[src/rtl/tpg_pkg.sv]
// tpg_pkg: shared timing indices, controller state encoding and sizes for the TPG timing controller.
// No ports; imported by tpg_timing_check and tpg_timing_ctrl.
package tpg_pkg;
    localparam int NUM_TIMING = 10;
    localparam int NUM_H      = 5;
    localparam int IDX_HS_START   = 0;
    localparam int IDX_HS_END     = 1;
    localparam int IDX_HACT_START = 2;
    localparam int IDX_HACT_END   = 3;
    localparam int IDX_H_END      = 4;
    localparam int IDX_VS_START   = 5;
    localparam int IDX_VS_END     = 6;
    localparam int IDX_VACT_START = 7;
    localparam int IDX_VACT_END   = 8;
    localparam int IDX_V_END      = 9;
    typedef enum logic [1:0] {IDLE, PEND, APPLY, HOLD} state_e;
endpackage

[src/rtl/tpg_timing_check.sv]
// tpg_timing_check: combinational validity check of one horizontal/vertical timing set.
// Ports: h_i  - five horizontal values indexed IDX_HS_START..IDX_H_END
//        v_i  - five vertical values indexed (IDX_VS_START..IDX_V_END) - NUM_H
//        valid_o - all sync/active ordering constraints hold
module tpg_timing_check
    import tpg_pkg::*;
#(
    parameter int H_BITS = 12,
    parameter int V_BITS = 12
) (
    input  logic [NUM_H-1:0][H_BITS-1:0] h_i,
    input  logic [NUM_H-1:0][V_BITS-1:0] v_i,
    output logic                         valid_o
);
    localparam int VB = NUM_H;
    logic h_ok;
    logic v_ok;
    assign h_ok = (h_i[IDX_HS_START] < h_i[IDX_HS_END]) && (h_i[IDX_HS_END] < h_i[IDX_H_END]) &&
                  (h_i[IDX_HACT_START] < h_i[IDX_HACT_END]) && (h_i[IDX_HACT_END] <= h_i[IDX_H_END]);
    assign v_ok = (v_i[IDX_VS_START-VB] < v_i[IDX_VS_END-VB]) && (v_i[IDX_VS_END-VB] < v_i[IDX_V_END-VB]) &&
                  (v_i[IDX_VACT_START-VB] < v_i[IDX_VACT_END-VB]) && (v_i[IDX_VACT_END-VB] <= v_i[IDX_V_END-VB]);
    assign valid_o = h_ok && v_ok;
endmodule

[src/rtl/tpg_timing_ctrl.sv]
// tpg_timing_ctrl: stages host timing writes and commits them to the TPG at a frame boundary under reset.
// Ports: clk/rst          - clock, synchronous active-high reset
//        tpg_en           - TPG enable
//        cfg_we/addr/wdata - staging write (ignored while busy, addr 10-15 ignored)
//        commit_req       - level request; answered by a one-cycle commit_ack or commit_err
//        busy             - commit in progress (PEND/APPLY/HOLD)
//        vs_q             - TPG vsync, rising edge marks a frame boundary
//        tpg_rst_n        - TPG reset, low while a new set is applied
//        tHS_START..tV_END - active timing set
//        frame_cnt        - vsync rising edges since the last commit
module tpg_timing_ctrl
    import tpg_pkg::*;
#(
    parameter int H_BITS       = 12,
    parameter int V_BITS       = 12,
    parameter int RST_CYC      = 4,
    parameter int PEND_TIMEOUT = 4194304,
    parameter int FC_BITS      = 16
) (
    input  logic               clk,
    input  logic               rst,
    input  logic               tpg_en,
    input  logic               cfg_we,
    input  logic [3:0]         cfg_addr,
    input  logic [15:0]        cfg_wdata,
    input  logic               commit_req,
    output logic               commit_ack,
    output logic               commit_err,
    output logic               busy,
    input  logic               vs_q,
    output logic               tpg_rst_n,
    output logic [H_BITS-1:0]  tHS_START,
    output logic [H_BITS-1:0]  tHS_END,
    output logic [H_BITS-1:0]  tHACT_START,
    output logic [H_BITS-1:0]  tHACT_END,
    output logic [H_BITS-1:0]  tH_END,
    output logic [V_BITS-1:0]  tVS_START,
    output logic [V_BITS-1:0]  tVS_END,
    output logic [V_BITS-1:0]  tVACT_START,
    output logic [V_BITS-1:0]  tVACT_END,
    output logic [V_BITS-1:0]  tV_END,
    output logic [FC_BITS-1:0] frame_cnt
);
    localparam int TO_W = $clog2(PEND_TIMEOUT + 1);
    localparam int HC_W = $clog2(RST_CYC + 1);
    state_e                        state_q, state_d;
    logic [NUM_H-1:0][H_BITS-1:0]  h_stg_q, h_stg_d, h_act_q, h_act_d;
    logic [NUM_H-1:0][V_BITS-1:0]  v_stg_q, v_stg_d, v_act_q, v_act_d;
    logic [TO_W-1:0]               to_q, to_d;
    logic [HC_W-1:0]               hc_q, hc_d;
    logic [FC_BITS-1:0]            fc_q, fc_d;
    logic                          ack_q, ack_d, err_q, err_d, run_q, run_d, rstn_q, rstn_d, vs_prev_q;
    logic                          valid, vs_edge, unused_wdata;
    logic [2:0]                    v_idx;
    tpg_timing_check #(.H_BITS(H_BITS), .V_BITS(V_BITS)) u_check (
        .h_i     (h_stg_q),
        .v_i     (v_stg_q),
        .valid_o (valid)
    );
    assign vs_edge      = vs_q & ~vs_prev_q;
    // addresses 5..9 map to vertical slots 0..4 modulo 8
    assign v_idx        = cfg_addr[2:0] - 3'd5;
    assign unused_wdata = ^cfg_wdata;
    always_comb begin
        state_d = state_q;
        h_stg_d = h_stg_q;
        v_stg_d = v_stg_q;
        h_act_d = h_act_q;
        v_act_d = v_act_q;
        to_d    = to_q;
        hc_d    = hc_q;
        fc_d    = fc_q;
        ack_d   = 1'b0;
        err_d   = 1'b0;
        run_d   = run_q;
        rstn_d  = run_q & tpg_en;
        if (cfg_we && state_q == IDLE) begin
            if (cfg_addr < 4'd5) h_stg_d[cfg_addr[2:0]] = cfg_wdata[H_BITS-1:0];
            else if (cfg_addr < 4'd10) v_stg_d[v_idx] = cfg_wdata[V_BITS-1:0];
        end
        case (state_q)
            IDLE: begin
                if (vs_edge) fc_d = fc_q + 1'b1;
                // a request still high during the ack/err pulse belongs to the finished commit
                if (commit_req && !ack_q && !err_q) begin
                    if (!valid) err_d = 1'b1;
                    else if (run_q && tpg_en) begin
                        state_d = PEND;
                        to_d    = '0;
                    end else state_d = APPLY;
                end
            end
            PEND: begin
                to_d = to_q + 1'b1;
                if (vs_edge || !tpg_en || to_q == TO_W'(PEND_TIMEOUT - 1)) state_d = APPLY;
            end
            APPLY: begin
                h_act_d = h_stg_q;
                v_act_d = v_stg_q;
                rstn_d  = 1'b0;
                hc_d    = HC_W'(RST_CYC - 1);
                fc_d    = '0;
                state_d = HOLD;
            end
            HOLD: begin
                rstn_d = 1'b0;
                hc_d   = hc_q - 1'b1;
                if (hc_q == '0) begin
                    state_d = IDLE;
                    ack_d   = 1'b1;
                    run_d   = 1'b1;
                    rstn_d  = tpg_en;
                end
            end
            default: state_d = IDLE;
        endcase
    end
    always_ff @(posedge clk) begin
        if (rst) begin
            state_q   <= IDLE;
            h_stg_q   <= '0;
            v_stg_q   <= '0;
            h_act_q   <= '0;
            v_act_q   <= '0;
            to_q      <= '0;
            hc_q      <= '0;
            fc_q      <= '0;
            ack_q     <= 1'b0;
            err_q     <= 1'b0;
            run_q     <= 1'b0;
            rstn_q    <= 1'b0;
            vs_prev_q <= 1'b0;
        end else begin
            state_q   <= state_d;
            h_stg_q   <= h_stg_d;
            v_stg_q   <= v_stg_d;
            h_act_q   <= h_act_d;
            v_act_q   <= v_act_d;
            to_q      <= to_d;
            hc_q      <= hc_d;
            fc_q      <= fc_d;
            ack_q     <= ack_d;
            err_q     <= err_d;
            run_q     <= run_d;
            rstn_q    <= rstn_d;
            vs_prev_q <= vs_q;
        end
    end
    assign busy        = state_q != IDLE;
    assign commit_ack  = ack_q;
    assign commit_err  = err_q;
    assign tpg_rst_n   = rstn_q;
    assign frame_cnt   = fc_q;
    assign tHS_START   = h_act_q[IDX_HS_START];
    assign tHS_END     = h_act_q[IDX_HS_END];
    assign tHACT_START = h_act_q[IDX_HACT_START];
    assign tHACT_END   = h_act_q[IDX_HACT_END];
    assign tH_END      = h_act_q[IDX_H_END];
    assign tVS_START   = v_act_q[IDX_VS_START-NUM_H];
    assign tVS_END     = v_act_q[IDX_VS_END-NUM_H];
    assign tVACT_START = v_act_q[IDX_VACT_START-NUM_H];
    assign tVACT_END   = v_act_q[IDX_VACT_END-NUM_H];
    assign tV_END      = v_act_q[IDX_V_END-NUM_H];
endmodule
[config.mk]
export PLATFORM = ihp-sg13g2
export DESIGN_NAME = tpg_timing_ctrl
export DESIGN_NICKNAME = d
export VERILOG_FILES = /design/src/rtl/tpg_pkg.sv /design/src/rtl/tpg_timing_check.sv /design/src/rtl/tpg_timing_ctrl.sv
export SDC_FILE = /design/constraint.sdc
export NUM_CORES = 1
export LEC_CHECK = 0
export BUFFER_PORTS_ARGS = -buffer_cell sg13g2_buf_4
export CORE_AREA = 20 20 243 246
export CTS_BUF_LIST = sg13g2_buf_8
export CTS_CLUSTER_SIZE = 8
export DETAILED_ROUTE_END_ITERATION = 7
export DIE_AREA = 0 0 263 266
export PLACE_DENSITY = 0.77
export SLEW_MARGIN = 20
export SYNTH_ARGS = -nofsm -noshare
export SYNTH_HDL_FRONTEND = slang
export SYNTH_SLANG_ARGS = --single-unit
[constraint.sdc]
create_clock -name clk -period 1.85 [get_ports clk]
set_clock_uncertainty 0.05 [all_clocks]
set_input_delay 0.555 -clock clk [delete_from_list [all_inputs] [get_ports clk]]
set_output_delay 0.555 -clock clk [all_outputs]
set_load 0.05 [all_outputs]
==> results of run 1 <==
-- cells in the mapped netlist (all sizes together) --
library cell  number  area (sq um)
a21o               4          50.8
a221oi            17           247
a21oi            277          2510
nand2            528          3830
a22oi             10           108
buf              163          1280
or4                2          29.0
nand4             23           250
xor2              14           203
and4               6          88.9
inv               57           312
dfrbpq           289         14200
o21ai             58           526
xnor2             29           421
or3                1          12.7
and2              12           109
and3               4          50.8
nor2b             53           481
mux2               3          56.2
nand3             43           390
tiehi              1          7.26
nor3              38           352
nor2              60           443
nand3b             6          76.2
nor4              15           218
or2                8          74.4
nand2b            64           581
-- state kept, by name, indices dropped and copies added, names as in the netlist --
name and cells:
commit_ack 1, commit_err 1, frame_cnt 16, h_stg_q 60
hc_q 3, run_q 1, state_q 2, tHACT_END 12
tHACT_START 12, tHS_END 12, tHS_START 12, tH_END 12
tVACT_END 12, tVACT_START 12, tVS_END 12, tVS_START 12
tV_END 12, to_q 23, tpg_rst_n 1, v_stg_q 60
vs_prev_q 1
-- layout by cell type, fill, tap and decap left out, types with 7 or more instances in the layout --
cell	n
nand2_1	528
buf_1	192
buf_2	19
nor4_1	10
xor2_1	14
nor2_1	58
buf_8	55
nor2b_1	53
or2_1	7
nand4_1	23
a21oi_1	277
tiehi	289
a22oi_1	10
xnor2_1	29
nor3_1	37
o21ai_1	58
nand2b_1	64
inv_1	58
nand3_1	43
buf_4	163
dfrbpq_1	288
and2_1	12
a221oi_1	17
-- what timing repair did --
item / in CTS / in global routing
endpoints found under the setup margin: 0 / 24
gates resized for setup: 0 / 1
hold endpoints to repair: 0 / 0
setup buffers: 0 / 5
-- layout make-up --
class | count | share of cell area
timing repair buffer | 380 | 0.124
clock inverter | 3 | 0.000661
tie | 289 | 0.0637
clock buffer | 49 | 0.0351
sequential | 289 | 0.430
inverter | 57 | 0.00948
multi-input combinational | 1275 | 0.337
-- kinds of logic (layout without fill, tap and decap cells) --
group | count (synthesis) | in the layout | synth area share
flip-flops | 289 | 289 | 0.527
AO/OA/AOI/OAI | 366 | 366 | 0.128
buffers and inverters | 220 | 489 | 0.0592
multiplexers | 3 | 3 | 0.00209
other | 1 | 289 | 0.000270
AND/OR/NAND/NOR | 863 | 863 | 0.260
XOR/XNOR | 43 | 43 | 0.0232
-- metal layers --
metal | GRT usage | routed length [um] | vias up
Metal5 | 0 | 17 | -
Metal4 | 0.000693 | 2280 | 2
Metal3 | 0.169 | 25400 | 377
Metal2 | 0.272 | 30300 | 5977
Metal1 | - | - | 6910
-- power groups by stage --
stage / registers, uW / clock network (uW) / logic [uW]
2_1_floorplan: 8600 / 0 / 270
3_3_place_gp: 8610 / 0 / 416
3_5_place_dp: 8610 / 0 / 423
4_1_cts: 8520 / 3570 / 425
5_1_grt: 8520 / 3800 / 491
6_report: 8520 / 3540 / 443
-- stage by stage --
| stage | instances | power [uW] | hold WS [ns] |
|---|---|---|---|
| 2_1_floorplan | 2073 | 8870 | 0.220 |
| 3_3_place_gp | 2286 | 9020 | 0.230 |
| 3_5_place_dp | 2286 | 9030 | 0.243 |
| 4_1_cts | 2338 | 12500 | 0.252 |
| 5_1_grt | 2342 | 12800 | 0.266 |
| 6_report | 2342 | 12500 | 0.251 |
-- how the worst max path moves through the flow --
stage / from / end / slack, ns / depth (start not counted)
floorplan: vs_q / frame_cnt[15] / 0.07 / 8
global placement: vs_q / frame_cnt[15] / 0.09 / 9
detailed placement: v_stg_q[21] / to_q[19] / 0.06 / 10
CTS: v_stg_q[21] / to_q[19] / 0.05 / 10
global route: h_stg_q[40] / to_q[19] / -0.02 / 10
finish: v_stg_q[9] / to_q[19] / 0.08 / 10
-- critical path, cell delays in order, from the launching register on --
cell and delay [ns]:
dfrbpq_1 0.22, nor2b_1 0.10, o21ai_1 0.14, nand4_1 0.13, or2_1 0.17, a221oi_1 0.24
nand3_1 0.16, nor4_2 0.16, buf_8 0.13, buf_8 0.08, o21ai_1 0.07
==> impl_metrics.toml, run 1 <==
[clock_network]
ctsLongestPathBuffers = 3
cts_root_buf = "buf_8"
cts_sinks = 289
cts_made_buffers = 46
path_clk_slew_ns = 0.03
cts_tree = "built"
cts_max_level = 3
holdBufCountCts = 0
clk_latency_ns = 0.29

[yosys]
yosysSeqAreaShare = 0.527
yosys_register_bits = 289
ys_types = 37
yosysWarnings = 1
syn_inst = 1785
syn_area_per_cell_sq_um = 15.1
synth_area_sq_um = 26900

[placement]
gp_congestion = 0.546
dp_slack_ns = 0.0584
dpl_cell_area_sq_um = 31700
portBuffers = 161
hpwl_um = 46300

[route]
ant_nets = 0
drt_iter0_markers = 742
drc_errors = 0
vias_per_cell = 5.66
totalWireLength_um = 58000
vias = 13266
drtPass1Iterations = 4
avgRoutedWirePerCell_um = 24.8

[cells_and_area]
fillCellCount = 2523
design_area_sq_um = 32900
area_delta_synth_final_pct = 22.6
seqCellArea_sq_um = 14200
multi_input_area_sq_um = 11100
post-route-util = 0.663
drive_gt1_frac = 0.107
diodes = 0
final_net_count = 2364

[die]
die_w_um = 263
n_tap_cell = 0
row_count = 59
io_pins = 166
start_util = 0.541
die_h_um = 266
die_area_sq_um = 70000
coreArea_sq_um = 49700

[power]
leakage_uw = 1.20
power.internal_uw = 10600
p_clk_frac = 0.283
p_seq_frac = 0.681
p_per_area_nw_per_um2 = 380
swShare = 0.154
pwr-share-comb = 0.035
p_sw_uw = 1930
vdd_drop_max_uv = 9150

[timing]
final.min_clock_period_ns = 1.77
worst_pin_slew_ns = 0.356
fin_setup_tns_ns = 0
drv_fanout = 0
rsz0062_at_grt = "true"
finalSetupViolations = 0
fin_ws_ns = 0.0812
final-hold-violation-count = 0
timing.final.crit_share = 0.956
timing.fmax_mhz = 565
slew_headroom = 0.858
final-max-slew-violation-count = 0

[hold_path]
hold_depth = 2
holdCritStartpoint = "run_q"
hold_end = "run_q"
hold_path_class = "reg2reg"

[status]
status = "finished clean"

[critical_path]
r2r_end = "to_q[19]"
path_class = "reg2reg"
r2r_setup_slack_ns = 0.08
worstPathArrival_ns = 1.88
endpoint_kind = "flop"
cp.required_ns = 1.96
cp_max_fo = 6
crit-reg2reg-launch = "v_stg_q[9]"
start_kind = "flop"
r2r_cells = 10

[job]
drv_cap = 0

[global_route]
grt_pass1_vias = 13106
grt_pass1_wl_um = 89100
track_usage = 0.107
antenna_found_initial = 0
grt_max_degree = 9
overflow = 0
(Power assumes the default switching activity.)
==> inputs of run 2 (changes only) <==
SETUP_SLACK_MARGIN = 0.3   (was default)
==> impl_metrics.toml, run 2 (same netlist as run 1, synthesis figures left out) <==
[route]
avgRoutedWirePerCell_um = 25.1
totalWireLength_um = 59500
drc_errors = 0
drtPass1Iterations = 5
drt_iter0_markers = 821
wl_metal2_um = 31300
ant_nets = 0
wl_metal4_um = 2880
vias_per_cell = 5.73
vias = 13577
wl_metal3_um = 25300

[clock_network]
cts_made_buffers = 46
cts_sinks = 289
cts_max_level = 3
path_clk_slew_ns = 0.04
cts_tree = "built"
cts_root_buf = "buf_8"
clk_latency_ns = 0.29
ctsLongestPathBuffers = 3

[die]
start_util = 0.541
die_h_um = 266
coreArea_sq_um = 49700
row_count = 59
die_w_um = 263
io_pins = 166
n_tap_cell = 0
die_area_sq_um = 70000

[global_route]
grt_pass1_wl_um = 91000
overflow = 0
grt_pass1_vias = 13289
antenna_found_initial = 0
track_usage = 0.109
grt_max_degree = 9

[critical_path]
crit-reg2reg-launch = "v_stg_q[38]"
endpoint_kind = "flop"
critPathSlowestCell = "a221oi_1"
cp-endpoint = "to_q[17]"
cpMostUsedCell = "o21ai_1"
cp_max_fo = 8
worstPathCellList = "inv_1 -> and3_1 -> o21ai_1 -> nand4_1 -> a221oi_1 -> nand3_1 -> nor4_2 -> buf_8 -> buf_16 -> o21ai_1"
path_class = "reg2reg"
crit_start = "v_stg_q[38]"
r2r_setup_slack_ns = 0.07
worstPathArrival_ns = 1.89
cp.required_ns = 1.96
critPathMaxStageDelay_ns = 0.24
r2r_end = "to_q[17]"
start_kind = "flop"
r2r_cells = 10

[power]
power.internal_uw = 10600
p_seq_frac = 0.681
vdd_drop_max_uv = 16400
p_per_area_nw_per_um2 = 375
swShare = 0.153
pwr-share-comb = 0.037
p_sw_uw = 1920
p_clk_frac = 0.282
leakage_uw = 1.20

[cells_and_area]
diodes = 0
fin_cells = 2368
post-route-util = 0.671
final_common_cell = "nand2_1"
reg_top3 = "h_stg_q x60, v_stg_q x60, to_q x23"
layout_common_cells = "nand2_1 (526), tiehi (289), dfrbpq_1 (276)"
final_net_count = 2391
fillCellCount = 2433
area_delta_synth_final_pct = 24.1
drive_gt1_frac = 0.125

[placement]
placedCellCount = 2283
portBuffers = 161
hpwl_um = 46800
dp_slack_ns = 0.0519
gp_congestion = 0.536

[timing]
finalSetupViolations = 0
drv_fanout = 0
slew_headroom = 0.847
fin_ws_ns = 0.0718
rsz0062_at_grt = "true"
timing.fmax_mhz = 562
fin_setup_tns_ns = 0
worst_pin_slew_ns = 0.384
final-hold-violation-count = 0
final-max-slew-violation-count = 0
final.min_clock_period_ns = 1.78
timing.final.crit_share = 0.961

[status]
status = "finished clean"

[hold_path]
hold_path_class = "reg2reg"
holdCritStartpoint = "run_q"

[job]
drv_cap = 0
[run 2: cell types whose count changed in the layout (fill, tap and decap cells not counted), moves of 4 or more]
cell | before | now
dfrbpq_1 | 288 | 276
buf_2 | 19 | 27
inv_1 | 58 | 54
buf_1 | 192 | 207
dfrbpq_2 | 1 | 13
[run 2: worst max-delay path: cells and delay by family, from the launching register on]
kind            cells  cell delay [ns]
flops               1             0.23
buf+inv             3             0.33
simple gates        4             0.64
compound gates      3             0.39
[run 2: power by group through the flow]
stage	sequential (uW)	clock, uW	combinational, uW
finish	8530	3530	460
global route	8520	3760	507
CTS	8520	3550	437
detailed placement	8610	0	425
global placement	8610	0	414
floorplan	8600	0	270
[run 2: cell type report]
class	count	area [sq um]	area share
Tie cell	289	2100	0.0629
Multi-Input combinational cell	1275	11200	0.336
Sequential cell	289	14200	0.425
Clock buffer	49	1160	0.0347
Inverter	57	318	0.00952
Timing Repair Buffer	407	4370	0.131
Clock inverter	2	23.6	0.000707
[run 2: what timing repair did]
item | CTS | global route
endpoints found under the setup margin | 64 | 136
pin swaps | 35 | 25
setup buffers | 18 | 16
hold buffers | 0 | 0
gates resized for setup | 20 | 28
[run 2: metal layers]
metal	track usage	part of all wire
Metal5	0	0.00071
Metal4	0.00340	0.048
Metal3	0.168	0.42
Metal2	0.279	0.53
[run 2: how the worst min path moves through the flow]
stage | endpoint | slack, ns | depth (start not counted)
after floorplan | run_q | 0.22 | 2
after global placement | run_q | 0.23 | 2
after detailed placement | run_q | 0.24 | 2
after CTS | run_q | 0.24 | 2
after global routing | run_q | 0.27 | 2
final | run_q | 0.25 | 2
[run 2: through the flow]
stage,instance area (sq um),hold slack [ns],total power [uW]
finish,33300,0.246,12500
global route,33300,0.268,12800
CTS,33200,0.245,12500
detailed placement,31700,0.235,9040
global placement,31700,0.231,9020
floorplan,29000,0.220,8870
==> inputs of run 3 (changes only) <==
CELL_PAD_IN_SITES_DETAIL_PLACEMENT = 0   (was default)
CELL_PAD_IN_SITES_GLOBAL_PLACEMENT = 2   (was default)
CORE_AREA = 20 20 284 287   (was 20 20 243 246)
DIE_AREA = 0 0 304 307   (was 0 0 263 266)
PLACE_DENSITY = default   (was 0.77)
PLACE_DENSITY_LB_ADDON = 0.1   (was default)
==> impl_metrics.toml, run 3 (same netlist as run 1, synthesis figures left out) <==
[global_route]
overflow = 0
grt_max_degree = 9
grt_pass1_vias = 13668
antenna_found_initial = 0
track_usage = 0.0877
grt_pass1_wl_um = 95800

[hold_path]
hold_end = "run_q"
hold_path_class = "reg2reg"
holdCritStartpoint = "run_q"
hold_depth = 2

[clock_network]
path_clk_slew_ns = 0.04
clk_latency_ns = 0.30
cts_made_buffers = 46
cts_root_buf = "buf_8"
cts_tree = "built"
ctsLongestPathBuffers = 3
cts_max_level = 3
cts_sinks = 289

[route]
drt_iter0_markers = 466
wl_metal2_um = 32100
drc_errors = 0
vias = 12959
avgRoutedWirePerCell_um = 26.0
drtPass1Iterations = 4
ant_nets = 0
wl_metal3_um = 29400
vias_per_cell = 5.38
wl_metal4_um = 1140
totalWireLength_um = 62600

[die]
die_area_sq_um = 93300
io_pins = 166
die_h_um = 307
start_util = 0.391
die_w_um = 304
n_tap_cell = 0
row_count = 69
coreArea_sq_um = 68700

[power]
leakage_uw = 2.33
fin_total_pwr_uw = 12600
vdd_drop_max_uv = 13600
p_per_area_nw_per_um2 = 375

[critical_path]
crit_start = "h_stg_q[40]"
r2r_setup_slack_ns = 0.07
r2r_end = "to_q[8]"
worstPathArrival_ns = 1.91
start_kind = "flop"
r2r_cells = 12
crit-reg2reg-launch = "h_stg_q[40]"
cp_max_fo = 8
cp.required_ns = 1.98
path_class = "reg2reg"
endpoint_kind = "flop"

[timing]
drv_fanout = 0
final-hold-violation-count = 0
finalSetupViolations = 0
worst_pin_slew_ns = 0.339
timing.fmax_mhz = 561
final-max-slew-violation-count = 0
rsz0062_at_grt = "true"
timing.final.crit_share = 0.964
final.min_clock_period_ns = 1.78
slew_headroom = 0.865
whs_ns = 0.244

[cells_and_area]
area_delta_synth_final_pct = 25.1
diodes = 0
final_common_cell = "nand2_1"
final_net_count = 2429
drive_gt1_frac = 0.121
layout_common_cells = "nand2_1 (527), tiehi (289), dfrbpq_1 (280)"
reg_top3 = "h_stg_q x60, v_stg_q x60, to_q x23"
post-route-util = 0.489

[job]
drv_cap = 0

[placement]
portBuffers = 161
hpwl_um = 50400
gp_congestion = 0.514

[status]
status = "finished clean"
run 3: cell count changes in the layout (fill, tap and decap cells not counted), sizes merged:
cell  delta
buf     +38
inv      +1
run 3: how the worst max path moves through the flow:
| stage | end | slack, ns |
|---|---|---|
| floorplan | frame_cnt[15] | 0.13 |
| global route | to_q[16] | -0.07 |
| CTS | to_q[10] | 0.06 |
| detailed placement | to_q[8] | -0.006 |
| global placement | to_q[8] | -0.01 |
| finish | to_q[8] | 0.07 |
run 3: area by class of cell:
cell class / count / area, sq um
multi-input cells: 1275 / 11200
flip-flops and latches: 289 / 14200
clock buffers: 49 / 1160
clock inverters: 3 / 21.8
repair buffers: 445 / 4680
inverters: 57 / 314
fillers: 4152 / 35100
tie cells: 289 / 2100
run 3: timing repair:
action / in CTS / in global routing
hold buffers: 0 / 0
pin swaps: 29 / 15
setup buffers: 10 / 2
endpoints found under the setup margin: 65 / 39
resized for setup: 21 / 11
run 3: metrics by stage:
step | cell area [sq um] | setup slack (ns) | cells | TNS, ns
floorplan | 29000 | 0.125 | 2073 | 0
global placement | 32200 | -0.0131 | 2343 | -0.102
detailed placement | 32200 | -0.00600 | 2343 | -0.00600
CTS | 33600 | 0.0640 | 2405 | 0
global route | 33600 | -0.0733 | 2407 | -1.29
finish | 33600 | 0.0665 | 2407 | 0
run 3: critical path, cell delays in order, from the launching register on:
cell and delay, ns:
dfrbpq_2 0.20, nor2b_2 0.11, a221oi_1 0.05, a221oi_1 0.16, a221oi_1 0.18, buf_4 0.12
a221oi_1 0.11, buf_2 0.12, nand3_1 0.10, nor4_2 0.17, buf_8 0.14, buf_16 0.08
o21ai_1 0.06
run 3: metal layers:
metal,vias up,part of all wire,track usage
Metal5,-,0,0
Metal4,0,0.018,0
Metal3,160,0.47,0.151
Metal2,5757,0.51,0.205
Metal1,7042,-,-
run 3: power by group:
group | internal (uW) | switching, uW
Sequential | 8500 | 24.8
Clock | 1960 | 1640
Combinational | 143 | 329
